$ cat src/rtl/mfs_pkg.sv
// Shared types and helpers for the exhaustive factor search (multiplier_factorize_search).
package mfs_pkg;

    typedef enum logic [1:0] {
        IDLE,
        MUL,
        CHECK,
        DONE
    } mfs_state_e;

    localparam int MIN_NONTRIVIAL = 2;
    localparam int MIN_TRIVIAL    = 0;

    // Value with the low 'width' bits set; saturates at 32 bits.
    function automatic logic [31:0] all_ones(input int width);
        if (width >= 32)
            return '1;
        return (32'd1 << width) - 32'd1;
    endfunction

endpackage

$ cat src/rtl/mfs_shift_add_mul.sv
// Sequential shift-add multiplier: one multiplier bit per step, exact A_W+B_W-bit product.
// Compiled out when MFS_COMB_MUL_EN is defined (the top then multiplies combinationally).
`ifndef MFS_COMB_MUL_EN
module mfs_shift_add_mul #(
    parameter int A_W = 7,
    parameter int B_W = 4
) (
    input  logic               clk,
    input  logic               rst_n,
    input  logic               i_load,
    input  logic               i_step,
    input  logic [A_W-1:0]     i_a,
    input  logic [B_W-1:0]     i_b,
    output logic [A_W+B_W-1:0] o_product
);

    localparam int P_W = A_W + B_W;

    logic [P_W-1:0] r_acc;
    logic [P_W-1:0] r_mcand;
    logic [B_W-1:0] r_mplier;

    // NOTE: load wins over step so a new operand pair never mixes with a stale partial sum.
    always_ff @(posedge clk) begin
        if (!rst_n) begin
            r_acc    <= '0;
            r_mcand  <= '0;
            r_mplier <= '0;
        end else if (i_load) begin
            r_acc    <= '0;
            r_mcand  <= P_W'(i_a);
            r_mplier <= i_b;
        end else if (i_step) begin
            if (r_mplier[0])
                r_acc <= r_acc + r_mcand;
            r_mcand  <= r_mcand << 1;
            r_mplier <= r_mplier >> 1;
        end
    end

    assign o_product = r_acc;

endmodule
`endif

$ cat src/rtl/multiplier_factorize_search.sv
// Exhaustive search for a*b == target (b outer, a inner, ascending); reports first witness or UNSAT.
// MFS_COMB_MUL_EN: combinational product, one cycle per candidate instead of B_W+1.
module multiplier_factorize_search
    import mfs_pkg::*;
#(
    parameter int A_W = 7,
    parameter int B_W = 4
) (
    input  logic               clk,
    input  logic               rst_n,
    input  logic               start,
    input  logic               abort,
    input  logic [A_W+B_W-1:0] target,
    input  logic               nontrivial,
    output logic               busy,
    output logic               done,
    output logic               sat,
    output logic [A_W-1:0]     a_out,
    output logic [B_W-1:0]     b_out
);

    localparam int P_W = A_W + B_W;
    localparam logic [A_W-1:0] A_ONES = A_W'(all_ones(A_W));
    localparam logic [B_W-1:0] B_ONES = B_W'(all_ones(B_W));

    generate
        if (A_W < 2 || B_W < 2) begin : g_bad_width
            $error("multiplier_factorize_search: A_W and B_W must both be >= 2");
        end
    endgenerate

    mfs_state_e     r_state;
    logic [P_W-1:0] r_target;
    logic           r_nontriv;
    logic [A_W-1:0] r_a;
    logic [B_W-1:0] r_b;
    logic           r_busy;
    logic           r_done;
    logic           r_sat;
    logic [A_W-1:0] r_a_out;
    logic [B_W-1:0] r_b_out;

    logic [A_W-1:0] w_min_a_in;
    logic [B_W-1:0] w_min_b_in;
    logic [A_W-1:0] w_a_step;
    logic [B_W-1:0] w_b_step;
    logic           w_a_last;
    logic           w_b_last;
    logic [P_W-1:0] w_product;
    logic           w_match;
    logic           w_mul_last;

    // Range start comes from the live input in IDLE, from the latched flag on wrap.
    assign w_min_a_in = nontrivial ? A_W'(MIN_NONTRIVIAL) : A_W'(MIN_TRIVIAL);
    assign w_min_b_in = nontrivial ? B_W'(MIN_NONTRIVIAL) : B_W'(MIN_TRIVIAL);
    assign w_a_last   = (r_a == A_ONES);
    assign w_b_last   = (r_b == B_ONES);
    assign w_a_step   = w_a_last ? (r_nontriv ? A_W'(MIN_NONTRIVIAL) : A_W'(MIN_TRIVIAL))
                                 : r_a + A_W'(1);
    assign w_b_step   = w_a_last ? r_b + B_W'(1) : r_b;
    assign w_match    = (w_product == r_target);

`ifdef MFS_COMB_MUL_EN
    localparam mfs_state_e RUN_STATE = CHECK;

    assign w_product  = P_W'(r_a) * P_W'(r_b);
    assign w_mul_last = 1'b1;
`else
    localparam mfs_state_e RUN_STATE = MUL;
    localparam int CNT_W = $clog2(B_W);

    logic [CNT_W-1:0] r_cnt;
    logic             w_mul_load;
    logic             w_mul_step;
    logic [A_W-1:0]   w_mul_a;
    logic [B_W-1:0]   w_mul_b;

    // Reloading in every IDLE/CHECK cycle is harmless and keeps the control trivial.
    assign w_mul_load = (r_state == IDLE) || (r_state == CHECK);
    assign w_mul_step = (r_state == MUL);
    assign w_mul_a    = (r_state == IDLE) ? w_min_a_in : w_a_step;
    assign w_mul_b    = (r_state == IDLE) ? w_min_b_in : w_b_step;
    assign w_mul_last = (r_cnt == CNT_W'(B_W - 1));

    always_ff @(posedge clk) begin
        if (!rst_n || r_state != MUL)
            r_cnt <= '0;
        else
            r_cnt <= r_cnt + CNT_W'(1);
    end

    mfs_shift_add_mul #(
        .A_W (A_W),
        .B_W (B_W)
    ) u_mul (
        .clk       (clk),
        .rst_n     (rst_n),
        .i_load    (w_mul_load),
        .i_step    (w_mul_step),
        .i_a       (w_mul_a),
        .i_b       (w_mul_b),
        .o_product (w_product)
    );
`endif

    always_ff @(posedge clk) begin
        if (!rst_n) begin
            r_state   <= IDLE;
            r_target  <= '0;
            r_nontriv <= 1'b0;
            r_a       <= '0;
            r_b       <= '0;
            r_busy    <= 1'b0;
            r_done    <= 1'b0;
            r_sat     <= 1'b0;
            r_a_out   <= '0;
            r_b_out   <= '0;
        end else begin
            case (r_state)
                IDLE: begin
                    if (start) begin
                        r_target  <= target;
                        r_nontriv <= nontrivial;
                        r_a       <= w_min_a_in;
                        r_b       <= w_min_b_in;
                        r_busy    <= 1'b1;
                        r_sat     <= 1'b0;
                        r_a_out   <= '0;
                        r_b_out   <= '0;
                        r_state   <= RUN_STATE;
                    end
                end
                MUL: begin
                    if (abort) begin
                        r_busy  <= 1'b0;
                        r_state <= IDLE;
                    end else if (w_mul_last) begin
                        r_state <= CHECK;
                    end
                end
                CHECK: begin
                    if (abort) begin
                        r_busy  <= 1'b0;
                        r_state <= IDLE;
                    end else if (w_match) begin
                        r_busy  <= 1'b0;
                        r_done  <= 1'b1;
                        r_sat   <= 1'b1;
                        r_a_out <= r_a;
                        r_b_out <= r_b;
                        r_state <= DONE;
                    end else if (w_a_last && w_b_last) begin
                        r_busy  <= 1'b0;
                        r_done  <= 1'b1;
                        r_sat   <= 1'b0;
                        r_a_out <= '0;
                        r_b_out <= '0;
                        r_state <= DONE;
                    end else begin
                        r_a     <= w_a_step;
                        r_b     <= w_b_step;
                        r_state <= RUN_STATE;
                    end
                end
                DONE: begin
                    r_done  <= 1'b0;
                    r_state <= IDLE;
                end
                default: r_state <= IDLE;
            endcase
        end
    end

    assign busy  = r_busy;
    assign done  = r_done;
    assign sat   = r_sat;
    assign a_out = r_a_out;
    assign b_out = r_b_out;

endmodule

$ cat config.mk
export PLATFORM = asap7
export DESIGN_NAME = multiplier_factorize_search
export DESIGN_NICKNAME = d
export VERILOG_FILES = /design/src/rtl/mfs_pkg.sv /design/src/rtl/mfs_shift_add_mul.sv /design/src/rtl/multiplier_factorize_search.sv
export SDC_FILE = /design/constraint.sdc
export NUM_CORES = 1
export LEC_CHECK = 0
export ABC_CLOCK_PERIOD_IN_PS = 392
export BUFFER_PORTS_ARGS = -buffer_cell BUFx2_ASAP7_75t_R
export CAP_MARGIN = 20
export CORE_UTILIZATION = 50
export CORNER = TC
export DETAILED_ROUTE_END_ITERATION = 10
export PLACE_DENSITY = 0.7
export REMOVE_ABC_BUFFERS = 1
export SLEW_MARGIN = 25
export SYNTH_ARGS = -nofsm -noshare
export SYNTH_HDL_FRONTEND = slang
export SYNTH_SLANG_ARGS = --single-unit
export TNS_END_PERCENT = 5
$ cat constraint.sdc
# times in ps, capacitances in fF
create_clock -name clk -period 392 [get_ports clk]
set_input_delay 19.6 -clock clk [delete_from_list [all_inputs] [get_ports clk]]
set_output_delay 19.6 -clock clk [all_outputs]
set_load 10 [all_outputs]
# Word-level counts from Yosys, hierarchy flattened
# Cells that the tools add are included.
[op_classes] n_eq_ne=16 n_reduce_logical=17 mux=52 shifts=0 n_addsub=4 bitwise=1 magnitude_cmp=0 multipliers=0 n_div=0
[ops] cell="7-bit two-way mux" n=12
[ops] cell="4-bit two-way mux" n=12
[ops] cell="7-bit case mux with 2 select lines" n=2
[ops] cell="2-bit two-way mux" n=9
[ops] cell="4-bit case mux with 2 select lines" n=2
[ops] cell="11-bit adder" n=1
[ops] cell="11-bit equality test" n=1
[ops] cell="1-bit two-way mux" n=11
[ops] cell="2-bit inequality test, second input constant" n=5
[ops] cell="2-bit case mux with 4 select lines" n=1
[ops] cell="4-bit AND reduction" n=2
[ops] cell="7-bit by 1-bit adder with 7-bit output, second input constant" n=1
[ops] cell="7-bit equality test, second input constant" n=1
[ops] cell="2-bit equality test, second input constant" n=3
[ops] cell="2-bit AND reduction" n=3
[ops] cell="2-bit nonzero test" n=3
[ops] cell="5-bit AND reduction" n=1
[ops] cell="4-bit by 1-bit adder with 4-bit output, second input constant" n=1
[ops] cell="4-bit equality test, second input constant" n=1
[ops] cell="4-bit by 3-bit inequality test with 1-bit output, second input constant" n=1
[ops] cell="1-bit case mux with 2 select lines" n=2
[ops] cell="3-bit by 2-bit inequality test with 1-bit output, second input constant" n=1
[ops] cell="3-bit inequality test, second input constant" n=1
[ops] cell="1-bit case mux with 3 select lines" n=1
[ops] cell="11 further kinds" n=12
[totals] in_bits=16 memories=0 reg_bits=67 output_inout_bits=14 ramBits=0 mem_bits_ro=0 word_cells=105 latchBits=0

# Logic depth before layout (Yosys ltp)
# Gate-level depths: netlist (run 1).
[logic_depth] word_depth=6 depth_mapped=10 mapped_depth_nobuf=9

# Modules after synthesis
# Synthesis (run 1) repeated with hierarchy kept, for this count alone.
[hier_totals] hier_cells=463 area_unflattened_um2=57.912
[by_module_without_submodules] mod="multiplier_factorize_search" area_each_um2=32.965 n_inst=1 seq_area_each_um2=11.956 cells_per_inst=258
[by_module_without_submodules] mod="mfs_shift_add_mul" area_each_um2=24.946 n_inst=1 seq_area_each_um2=7.582 cells_per_inst=205

# Worst setup path before layout (run 1)
# Ideal clock, no wire load.
[synth_timing] path_kind="reg2reg" from="register r_a[3]" to="register r_a[6]" setup_time_ps=17.9 arrival_time_ps=343.6 path_buffers=1 stages_incl_launch_ff=9 path_slack_ps=30.5 period_less_slack_ps=361.5 path_cell_list="DFFHQNx1 OR5x1 OR5x1 OR2x2 OA21x2 BUFx3 AO21x1 AOI21x1 OA21x2"
[synth_via] elab_chain_cells=6 word_cells_on_any_way=10 classes_between="1 x add/sub; 2 x eq/ne; 5 x mux; 2 x reduce/logical"
[synth_rtl] item="start, declared" line_no="multiplier_factorize_search.sv:35" rtl="logic [A_W-1:0] r_a;"
[synth_rtl] item="start signal, assigned" line_no="multiplier_factorize_search.sv:124" rtl="r_a <= w_min_a_in;"
[synth_rtl] item="start signal, assigned" line_no="multiplier_factorize_search.sv:160" rtl="r_a <= w_a_step;"
[synth_rtl] item="7-bit by 1-bit adder with 7-bit output or 7-bit equality test (tied branches)" line_no="multiplier_factorize_search.sv:59, multiplier_factorize_search.sv:56"
[synth_rtl] item="7-bit two-way mux" line_no="multiplier_factorize_search.sv:58" rtl="assign w_a_step = w_a_last ? (r_nontriv ? A_W'(MIN_NONTRIVIAL) : A_W'(MIN_TRIVIAL))"
[synth_rtl] item="7-bit two-way mux" line_no="multiplier_factorize_search.sv:152" rtl="end else if (w_a_last && w_b_last) begin"
[synth_rtl] item="7-bit two-way mux" line_no="multiplier_factorize_search.sv:145" rtl="end else if (w_match) begin"
[synth_rtl] item="7-bit two-way mux" line_no="multiplier_factorize_search.sv:142" rtl="if (abort) begin"
[synth_rtl] item="7-bit case mux with 2 select lines" line_no="multiplier_factorize_search.sv:119" rtl="case (r_state)"
# Parallel ways exist; a longest one is shown, timed or not. The select of a mux whose other input is x is not followed.
# A chain may end at the register's enable or synchronous reset.

# Final worst setup path (run 1)
[layout_timing] from="register r_a[4]" to="register r_b_out[0], in the netlist b_out[0]"
[layout_via] elab_chain_cells=4
[layout_rtl] item="7-bit equality test" line_no="multiplier_factorize_search.sv:56" rtl="assign w_a_last = (r_a == A_ONES);"
[layout_rtl] item="1-bit logical AND" line_no="multiplier_factorize_search.sv:152"
[layout_rtl] item="3-bit by 2-bit inequality test with 1-bit output (no source line)"
[layout_rtl] item="4-bit AND reduction (no source line)"
[layout_rtl] item="end signal, assigned" line_no="multiplier_factorize_search.sv:150" rtl="r_b_out <= r_b;"
[layout_rtl] item="end, declared" line_no="multiplier_factorize_search.sv:41" rtl="logic [B_W-1:0] r_b_out;"
# No other way between the ends.

==> results of run 1 <==
[cell usage after synthesis, drive strengths merged (2+ instances only)]
cell    instances
DFFHQN         67
BUF            39
INV            38
NAND2          34
AND3           26
AO21           26
OA211          24
OR3            19
AND2           18
NOR2           16
OAI22          16
XNOR2          14
OAI21          13
XOR2           13
OA21           11
AOI21           8
OR2             8
AND4            7
AO32            6
OR4             6
AOI211          3
AOI22           3
MAJ             3
OR5             2
[registers in the layout, summed over array words and instances, names as in the netlist]
name             flops
busy                 1
u_mul.o_product     11
r_cnt                2
r_nontriv            1
u_mul.r_mcand       11
sat                  1
r_b                  4
r_state              2
u_mul.r_mplier       4
a_out                7
r_target            11
r_a                  7
done                 1
b_out                4
[metrics by stage]
stage                     instances  hold WS, ps  util [%]
after floorplan                 389         21.5         -
after CTS                       548         2.12      57.2
after detailed placement        507         52.4      53.5
after global placement          507         52.1      53.5
final                           549         5.48      57.2
after global routing            549        0.591      57.2
[path summary, 6_finish.rpt]
path / startpoint / to / slack [ps] / cells after the start
hold reg to reg: sat$_SDFFE_PN0P_ / sat$_SDFFE_PN0P_ / 51 / 1
hold / removal: nontrivial / r_nontriv$_SDFFE_PN0P_ / 5 / 3
setup reg to reg: r_a[4]$_SDFFE_PN0P_ / b_out[0]$_SDFFE_PN0P_ / 12 / 7
setup / recovery: r_a[4]$_SDFFE_PN0P_ / b_out[0]$_SDFFE_PN0P_ / 12 / 7
[kinds of logic after synthesis]
group | count (synthesis) | synth area share (%)
simple gates | 137 | 22.4
compound gates | 116 | 24.6
buf+inv | 77 | 8.67
flops | 67 | 35.4
xor+xnor | 27 | 7.85
fa+ha+maj | 4 | 1.08
[power by group]
group	total, mW	switching (mW)	internal [mW]
registers	0.210	0.00406	0.206
clock network	0.171	0.0783	0.0923
logic	0.0465	0.0236	0.0228
[critical path, delay by kind of cell (launching register included)]
family / cells / cell delay [ps]
and+or+nand+nor: 4 / 193
AOI/OAI and AO/OA: 3 / 106
DFF: 1 / 72
[cell usage in the layout (no fill, tap or decap), drive strengths merged]
| master | count |
|---|---|
| FA | 1 |
| AO21 | 26 |
| AO32 | 6 |
| AND3 | 26 |
| NAND2 | 34 |
| NOR2 | 16 |
| NAND3 | 1 |
| AO221 | 1 |
| AOI21 | 8 |
| XOR2 | 13 |
| OAI22 | 16 |
| BUF | 81 |
| AOI211 | 3 |
| INV | 41 |
| MAJ | 3 |
| OAI21 | 13 |
| DFFHQN | 67 |
| AND4 | 7 |
| OR5 | 2 |
| OA211 | 24 |
| XNOR2 | 14 |
| OR2 | 8 |
| AO222 | 1 |
| OR4 | 6 |
| OA22 | 1 |
| OR3 | 19 |
| AO33 | 1 |
| OA21 | 11 |
| AOI22 | 3 |
| AO22 | 1 |
| OA222 | 1 |
| AND2 | 18 |
[timing repair]
item,CTS,global route
gates resized for setup,0,0
hold buffers,25,1
hold endpoints to repair,15,1
[layout make-up]
type	count	area, um2
sequential	67	19.5
clock buffer	13	1.85
clock inverter	3	0.248
fill	532	46.0
tap	76	2.22
multi-input combinational	284	30.9
inverter	38	1.66
timing repair buffer	68	5.15
[layer usage]
layer  global-route usage (%)  up-vias  part of all wire, %  wire, um
M1                          -     1556                    -         -
M2                       17.7     2054                   40       394
M3                       17.2      150                   51       503
M5                       1.83        0                  1.8        18
M7                          0        -                    0         0
M6                          0        0                    0         0
M4                       2.94       21                  7.0        69
==> results.sh, run 1 <==
export IMPL_layout_min_cycle_time_ps=380
export IMPL_numCtsBuffers=9
export IMPL_worstMarginPinSlew_ps=138
export IMPL_synth_warning_count=1
export IMPL_ctsLongestPathBuffers=2
export IMPL_timing_final_hold_violations=0
export IMPL_cells_along_the_critical_path="OR5x1 -> OR5x1 -> OR2x2 -> OA21x2 -> AO21x1 -> NAND2x2 -> OAI22x1"
export IMPL_synth_flop_cell="DFFHQNx1"
export IMPL_postCtsSetupRepairBufs=0
export IMPL_total_wire_length_um=986
export IMPL_detail_route_vias_per_cell=6.89
export IMPL_grt_first_pass_wirelength_um=1640
export IMPL_numPortBuffers=29
export IMPL_drt_wirelength_per_cell_um=1.80
export IMPL_power_density_nw_per_um2=6950
export IMPL_initial_core_utilization_pct=51.3
export IMPL_die_w_um=12.5
export IMPL_synth_seq_cells=67
export IMPL_clk_insertion_delay_late_ps=66
export IMPL_worst_path_most_repeated_cell="OR5x1"
export IMPL_final_critical_path_setup_slack_ps=12.5
export IMPL_coreArea_um2=107
export IMPL_grt_max_degree=28
export IMPL_placement_setup_worst_slack_ps=20.8
export IMPL_dpl_cell_area_um2=57.5
export IMPL_period_share_pct=96.8
export IMPL_remaining_global_route_overflow=0
export IMPL_antenna_cells=0
export IMPL_yosysTopAreaCell="DFFHQNx1"
export IMPL_final_max_slew_violation_count=0
export IMPL_maxClockFrequency_mhz=2630
export IMPL_final_net_count=485
export IMPL_number_of_antenna_violating_nets_in_the_routed_design=0
export IMPL_synth_top_cells_by_area="DFFHQNx1 (35%), NAND2x1 (5.2%), OA211x2 (5.1%), BUFx2 (4.5%), OAI22x1 (4.2%)"
export IMPL_syn_inst=428
export IMPL_cp_data_arrival_time_ps=440
export IMPL_drc_errors=0
export IMPL_routabilityCongestion=0.513
export IMPL_timing_max_cap_violations=0
export IMPL_final_setup_fails=0
export IMPL_crit_path_max_fanout=16
export IMPL_synth_seq_area_share_pct=35.4
export IMPL_design_area_um2=61.5
export IMPL_design_die_area_um2=156
export IMPL_cts_num_sinks=67
export IMPL_netlist_area_pre_place_um2=55.2
export IMPL_globalRouteTotalUtil_pct=8.19
export IMPL_worst_path_largest_cell_delay_ps=72
export IMPL_via_count=3781
export IMPL_die_height_um=12.5
export IMPL_timing_clock_skew_ps=6.67
export IMPL_endpoint_kind="register"
export IMPL_grt_pass1_vias=3652
export IMPL_clock_tree_htree_level_count=3
export IMPL_timing_critical_path_required_ps=452
export IMPL_vdd_drop_max_v=0.00318
export IMPL_worst_setup_path_type="reg2reg"
export IMPL_ios=30
export IMPL_p_total_uw=427
export IMPL_flow_area_growth_from_synthesis_pct=11.5
export IMPL_status="finished, final reports clean"
export IMPL_dr_first_iter_drc_count=143
export IMPL_mapped_avg_cell_area_um2=0.129
export IMPL_synth_async_reset_ratio_pct=0
export IMPL_path_clk_slew_ps=37
export IMPL_fin_tns_setup_ps=0
export IMPL_worst_hold_path_type="in2reg"
export IMPL_hpwlAfterDp_um=696
export IMPL_rows=38
export IMPL_cts_root_buffer_cell="BUFx2"
export IMPL_synthDominantCellAreaShare_pct=35.4
export IMPL_cts_tree="done"
export IMPL_rsz0062_at_grt="false"
export IMPL_synthDistinctLibCells=36
export IMPL_fraction_of_final_layout_cells_with_drive_strength_greater_than_1_pct=38.1
export IMPL_nature_of_the_critical_path_startpoint="register"
export IMPL_firstDrtPassIters=3
export IMPL_worst_path_max_delay_cell="DFFHQNx1"
export IMPL_leakagePower_nw=56.5
export IMPL_slew_limit_headroom_pct=56.8
Power figures use the tool's default switching activity.
==> run 2: changes to the inputs <==
- MAX_ROUTING_LAYER: not set -> M5
- SYNTH_HIERARCHICAL: not set -> 1
- SYNTH_MINIMUM_KEEP_SIZE: not set -> 0
==> results.sh, run 2 <==
export IMPL_status="finished, final reports clean"
export IMPL_drc_errors=0
export IMPL_design_area_um2=64.3
export IMPL_grt_pass1_vias=3849
export IMPL_worst_setup_path_type="reg2reg"
export IMPL_layout_cells_most_common="DFFHQNx1"
export IMPL_netlist_area_pre_place_um2=57.9
export IMPL_synthDominantCellAreaShare_pct=33.7
export IMPL_crit_reg2reg_launch="u_mul/o_product[2]$_SDFFE_PP0P_"
export IMPL_timing_final_hold_violations=0
export IMPL_nature_of_the_critical_path_startpoint="register"
export IMPL_numCtsBuffers=9
export IMPL_grt_first_pass_wirelength_um=1780
export IMPL_timing_critical_path_required_ps=440
export IMPL_routabilityCongestion=0.640
export IMPL_synth_async_reset_ratio_pct=0
export IMPL_worstMarginPinSlew_ps=187
export IMPL_path_clk_slew_ps=22
export IMPL_dpl_cell_area_um2=61.2
export IMPL_dp_cells=556
export IMPL_remaining_global_route_overflow=0
export IMPL_fin_tns_setup_ps=0
export IMPL_final_setup_fails=0
export IMPL_clock_tree_htree_level_count=3
export IMPL_cts_tree="done"
export IMPL_post_synth_most_frequent_cells="DFFHQNx1 (67), INVx1 (60), NAND2x1 (40)"
export IMPL_die_height_um=12.8
export IMPL_utilization_pct=57.1
export IMPL_layoutNonFillerInstCount=588
export IMPL_hp_start="target[5]"
export IMPL_detail_route_vias_per_cell=6.98
export IMPL_die_w_um=12.8
export IMPL_worst_hold_path_type="in2reg"
export IMPL_total_wire_length_um=1080
export IMPL_yosysTopAreaCell="DFFHQNx1"
export IMPL_rsz0062_at_grt="false"
export IMPL_synth_top_cells_by_area="DFFHQNx1 (34%), NAND2x1 (6.0%), OA211x2 (6.0%), XNOR2x2 (5.0%), INVx1 (4.5%)"
export IMPL_maxClockFrequency_mhz=2880
export IMPL_firstDrtPassIters=3
export IMPL_setup_worst_path_start="u_mul/o_product[2]$_SDFFE_PP0P_"
export IMPL_via_count=4105
export IMPL_power_density_nw_per_um2=7410
export IMPL_grt_max_degree=41
export IMPL_timing_clock_skew_ps=3.89
export IMPL_final_max_slew_violation_count=0
export IMPL_design_die_area_um2=163
export IMPL_cts_root_buffer_cell="BUFx4"
export IMPL_clk_insertion_delay_late_ps=62
export IMPL_globalRouteTotalUtil_pct=10.9
export IMPL_flow_area_growth_from_synthesis_pct=11.1
export IMPL_drt_wirelength_per_cell_um=1.84
export IMPL_slew_limit_headroom_pct=41.6
export IMPL_layout_cells_most_common_list="DFFHQNx1 (67), INVx1 (60), BUFx2 (48), NAND2x1 (40), OA211x2 (30)"
export IMPL_endpoint_kind="register"
export IMPL_synth_seq_cells=67
export IMPL_crit_path_max_fanout=11
export IMPL_synth_flop_cell="DFFHQNx1"
export IMPL_syn_inst=463
export IMPL_cp_data_arrival_time_ps=394
export IMPL_cts_num_sinks=67
export IMPL_hpwlAfterDp_um=794
export IMPL_numPortBuffers=29
export IMPL_synthDistinctLibCells=35
export IMPL_synthMostInstantiatedCell="DFFHQNx1"
export IMPL_ios=30
export IMPL_period_share_pct=88.4
export IMPL_dr_first_iter_drc_count=133
export IMPL_synth_seq_area_share_pct=33.7
export IMPL_vdd_drop_max_v=0.00402
export IMPL_layout_min_cycle_time_ps=347
export IMPL_rows=39
export IMPL_final_net_count=524
export IMPL_mapped_avg_cell_area_um2=0.125
export IMPL_synth_warning_count=33
export IMPL_timing_max_cap_violations=0
export IMPL_ctsLongestPathBuffers=2
export IMPL_coreArea_um2=113
export IMPL_fraction_of_final_layout_cells_with_drive_strength_greater_than_1_pct=40.0
export IMPL_placement_setup_worst_slack_ps=48.0
export IMPL_initial_core_utilization_pct=51.4
export IMPL_postCtsSetupRepairBufs=0
export IMPL_leakagePower_nw=60.0
export IMPL_number_of_antenna_violating_nets_in_the_routed_design=0
export IMPL_final_critical_path_setup_slack_ps=45.3
export IMPL_antenna_cells=0
-- run 2: cell types whose count changed in the layout (fill, tap and decap cells not counted), moves of 4 or more --
cell | previous run | this run
BUFx4 | 0 | 9
NAND2x1 | 33 | 40
INVx1 | 38 | 60
XOR2x2 | 13 | 7
OA211x2 | 24 | 30
XNOR2x2 | 14 | 18
BUFx2 | 64 | 48
AND2x2 | 18 | 25
AO32x2 | 0 | 5
OA21x2 | 11 | 19
NOR2x1 | 16 | 8
OR2x2 | 8 | 16
MAJx2 | 3 | 8
-- run 2: power by group --
group	switching (mW)	internal, mW	leakage, nW	total, mW
Combinational	0.0498	0.0466	42.8	0.0964
Sequential	0.0105	0.215	14.8	0.225
Clock	0.0690	0.0862	2.37	0.155
Total	0.129	0.347	60.0	0.477
-- run 2: cell families (layout without fill, tap and decap cells) --
group	after synthesis	count (layout)	synth area share, %
buffers and inverters	87	134	8.36
AOI/OAI and AO/OA	122	122	24.7
adders and majority gates	9	9	2.17
and+or+nand+nor	151	151	23.5
DFF	67	67	33.7
xor gates and xnor gates	27	27	7.53
-- run 2: layout make-up --
cell class	count	area, um2
fillers	591	48.2
multi-input cells	309	33.5
flip-flops and latches	67	19.5
repair buffers	60	4.56
inverters	60	2.62
well taps	78	2.27
clock buffers	14	1.81
-- run 2: worst max-delay path, stage by stage, from the launching register on --
cell and delay (ps):
DFFHQNx1 73, INVx1 31, XNOR2x2 40, OR4x1 35, OR5x1 55, OR4x1 41, BUFx3 31, OAI22x1 20
-- run 2: path summary, 6_finish.rpt --
kind | cells after the start | to | slack [ps]
hold / removal | 3 | r_target[5]$_SDFFE_PN0P_ | 4
setup / recovery | 7 | b_out[2]$_SDFFE_PN0P_ | 45
setup reg to reg | 7 | b_out[2]$_SDFFE_PN0P_ | 45
hold reg to reg | 1 | a_out[2]$_SDFFE_PN0P_ | 53
-- run 2: per-layer routing --
layer  up-vias  wire (um)  global-route usage, %
M1        1680          -                      -
M2        2201        449                   19.6
M3         190        526                   16.4
M4          34         73                   1.99
M5           0         32                   3.11
M6           0          0                      -
M7           -          0                      -
-- run 2: what timing repair did --
| action | in CTS | in global routing |
|---|---|---|
| hold buffers | 16 | 2 |
| resized for setup | 0 | 0 |
| hold endpoints to repair | 21 | 2 |
| endpoints found under the setup margin | 0 | 0 |
-- run 2: stage by stage --
step | hold slack [ps] | power (mW)
floorplan | 21.5 | 0.308
global placement | 52.0 | 0.326
detailed placement | 52.1 | 0.327
CTS | 1.46 | 0.478
global route | 0.0857 | 0.490
finish | 4.27 | 0.477
==> run 3: changes to the inputs <==
- ABC_AREA: not set -> 1
- SYNTH_HIERARCHICAL: 1 -> not set
- SYNTH_MINIMUM_KEEP_SIZE: 0 -> not set
==> results.sh, run 3 <==
export IMPL_cts_tree="done"
export IMPL_cells_along_the_critical_path="NOR2x2 -> NAND2x2 -> NOR2x2 -> NAND3x2 -> NAND2x2 -> OAI21x1 -> NAND2x1 -> AOI21x1"
export IMPL_total_wire_length_um=1010
export IMPL_design_area_um2=63.6
export IMPL_multi_input_area_um2=33.0
export IMPL_cp_data_arrival_time_ps=382
export IMPL_synthDominantCellAreaShare_pct=34.1
export IMPL_remaining_global_route_overflow=0
export IMPL_timing_critical_path_required_ps=438
export IMPL_drt_wirelength_per_cell_um=1.73
export IMPL_flow_area_growth_from_synthesis_pct=11.1
export IMPL_mapped_avg_cell_area_um2=0.125
export IMPL_worst_path_largest_cell_delay_ps=75
export IMPL_netlist_area_pre_place_um2=57.2
export IMPL_globalRouteTotalUtil_pct=10.5
export IMPL_seq_area_um2=19.5
export IMPL_vdd_drop_max_v=0.00410
export IMPL_worst_path_max_delay_cell="DFFHQNx1"
export IMPL_timing_final_hold_violations=0
export IMPL_status="finished, final reports clean"
export IMPL_worst_setup_path_type="reg2reg"
export IMPL_syn_inst=459
export IMPL_timing_critical_path_buf_inv=0
export IMPL_initial_core_utilization_pct=51.1
export IMPL_worst_hold_path_num_cells=3
export IMPL_rows=39
export IMPL_timing_clock_skew_ps=3.59
export IMPL_firstDrtPassIters=3
export IMPL_leakagePower_nw=56.7
export IMPL_cts_root_buffer_cell="BUFx4"
export IMPL_placement_setup_worst_slack_ps=60.1
export IMPL_rr_worst_depth=8
export IMPL_yosysTopAreaCell="DFFHQNx1"
export IMPL_crit_path_max_fanout=12
export IMPL_layout_cells_most_common="DFFHQNx1"
export IMPL_dpl_cell_area_um2=60.9
export IMPL_synth_warning_count=1
export IMPL_utilization_pct=56.8
export IMPL_synth_top_cells_by_area="DFFHQNx1 (34%), AOI21x1 (11%), NAND2x1 (8.6%), INVx1 (4.7%), NOR2x1 (4.3%)"
export IMPL_layout_cells_most_common_list="DFFHQNx1 (67), INVx1 (62), NAND2x1 (56), AOI21x1 (53), BUFx2 (43)"
export IMPL_period_share_pct=85.7
export IMPL_via_count=3885
export IMPL_endpoint_kind="register"
export IMPL_cts_num_sinks=67
export IMPL_die_w_um=12.7
export IMPL_levels_on_crit_path=8
export IMPL_ios=30
export IMPL_fraction_of_final_layout_cells_with_drive_strength_greater_than_1_pct=31.1
export IMPL_routabilityCongestion=0.595
export IMPL_nFillCells=603
export IMPL_cts_repair_resize_count=0
export IMPL_clock_tree_htree_level_count=3
export IMPL_final_critical_path_setup_slack_ps=56.0
export IMPL_numPortBuffers=29
export IMPL_cp_top_family="simple AND/OR/NAND/NOR gates"
export IMPL_worstMarginPinSlew_ps=143
export IMPL_die_height_um=12.7
export IMPL_layout_min_cycle_time_ps=336
export IMPL_grt_max_degree=29
export IMPL_final_net_count=521
export IMPL_synth_seq_area_share_pct=34.1
export IMPL_design_die_area_um2=161
export IMPL_synth_seq_cells=67
export IMPL_dr_first_iter_drc_count=61
export IMPL_hold_worst_slack_ps=4.58
export IMPL_timing_max_cap_violations=0
export IMPL_drc_errors=0
export IMPL_p_total_uw=417
export IMPL_numCtsBuffers=9
export IMPL_hpwlAfterDp_um=757
export IMPL_rsz0062_at_grt="false"
export IMPL_layoutNonFillerInstCount=586
export IMPL_nature_of_the_critical_path_startpoint="register"
export IMPL_synth_async_reset_ratio_pct=0
export IMPL_path_clk_slew_ps=21
export IMPL_detail_route_vias_per_cell=6.63
export IMPL_grt_first_pass_wirelength_um=1690
export IMPL_clk_insertion_delay_late_ps=62
export IMPL_synth_flop_cell="DFFHQNx1"
export IMPL_dp_cells=557
export IMPL_coreArea_um2=112
export IMPL_grt_pass1_vias=3661
export IMPL_post_synth_most_frequent_cells="DFFHQNx1 (67), INVx1 (62), NAND2x1 (56)"
export IMPL_final_setup_fails=0
export IMPL_ctsLongestPathBuffers=2
export IMPL_worst_hold_path_type="in2reg"
export IMPL_number_of_antenna_violating_nets_in_the_routed_design=0
export IMPL_slew_limit_headroom_pct=55.2
export IMPL_antenna_cells=0
export IMPL_synthMostInstantiatedCell="DFFHQNx1"
export IMPL_power_density_nw_per_um2=6560
export IMPL_maxClockFrequency_mhz=2980
export IMPL_final_max_slew_violation_count=0
export IMPL_fin_tns_setup_ps=0
export IMPL_synthDistinctLibCells=32
-- run 3: cell count changes in the layout (fill, tap and decap cells not counted), moves of 10 or more --
| cell | before | now |
|---|---|---|
| AOI21x1 | 6 | 53 |
| NOR2x1 | 8 | 28 |
| NAND2x1 | 40 | 56 |
| OA211x2 | 30 | 14 |
| AND3x1 | 24 | 9 |
| OR2x2 | 16 | 2 |
| AND2x2 | 25 | 12 |
| OAI21x1 | 11 | 21 |
-- run 3: per-layer routing --
| metal | global-route usage, % | vias to the layer above | wire length (um) |
|---|---|---|---|
| M7 | - | - | 0 |
| M6 | - | 0 | 0 |
| M1 | - | 1582 | - |
| M2 | 19.6 | 2126 | 429 |
| M3 | 15.2 | 147 | 487 |
| M4 | 2.15 | 30 | 73 |
| M5 | 2.60 | 0 | 23 |
-- run 3: cell families (layout without fill, tap and decap cells) --
family | count (synthesis) | after routing | share of synthesized area, %
xor+xnor | 25 | 25 | 7.00
flops | 67 | 67 | 34.1
compound gates | 144 | 144 | 28.1
simple gates | 136 | 136 | 22.2
buf+inv | 86 | 135 | 8.20
fa+ha+maj | 1 | 1 | 0.357
-- run 3: final cells by class --
cell class                 instances  area share, %
multi-input combinational        306           51.9
inverter                          66           4.65
clock buffer                      15           2.68
tap                               78           3.58
sequential                        67           30.7
timing repair buffer              54           6.44
-- run 3: worst paths after layout --
kind	start	to	slack (ps)
min reg2reg	u_mul.r_mcand[3]$_SDFFE_PN0P_	u_mul.r_mcand[4]$_SDFFE_PN0P_	62
min	target[0]	r_target[0]$_SDFFE_PN0P_	5
max	r_a[0]$_SDFFE_PN0P_	a_out[0]$_SDFFE_PN0P_	56
max reg2reg	r_a[0]$_SDFFE_PN0P_	a_out[0]$_SDFFE_PN0P_	56
-- run 3: worst register-to-register path: cells and delay by family, from the launching register on --
kind / cells / stage delay [ps]
simple gates: 6 / 159
compound gates: 2 / 87
flops: 1 / 75
-- run 3: repair_timing --
item / in CTS / in global routing
setup buffers: 0 / 0
endpoints found under the hold margin: 13 / 0
hold buffers: 14 / 0
-- run 3: where the power goes --
part	total, mW	leakage (nW)	internal, mW	switching, mW
Combinational	0.0584	39.8	0.0240	0.0344
Clock	0.145	2.06	0.0749	0.0702
Sequential	0.213	14.8	0.209	0.00483
Total	0.417	56.7	0.308	0.109
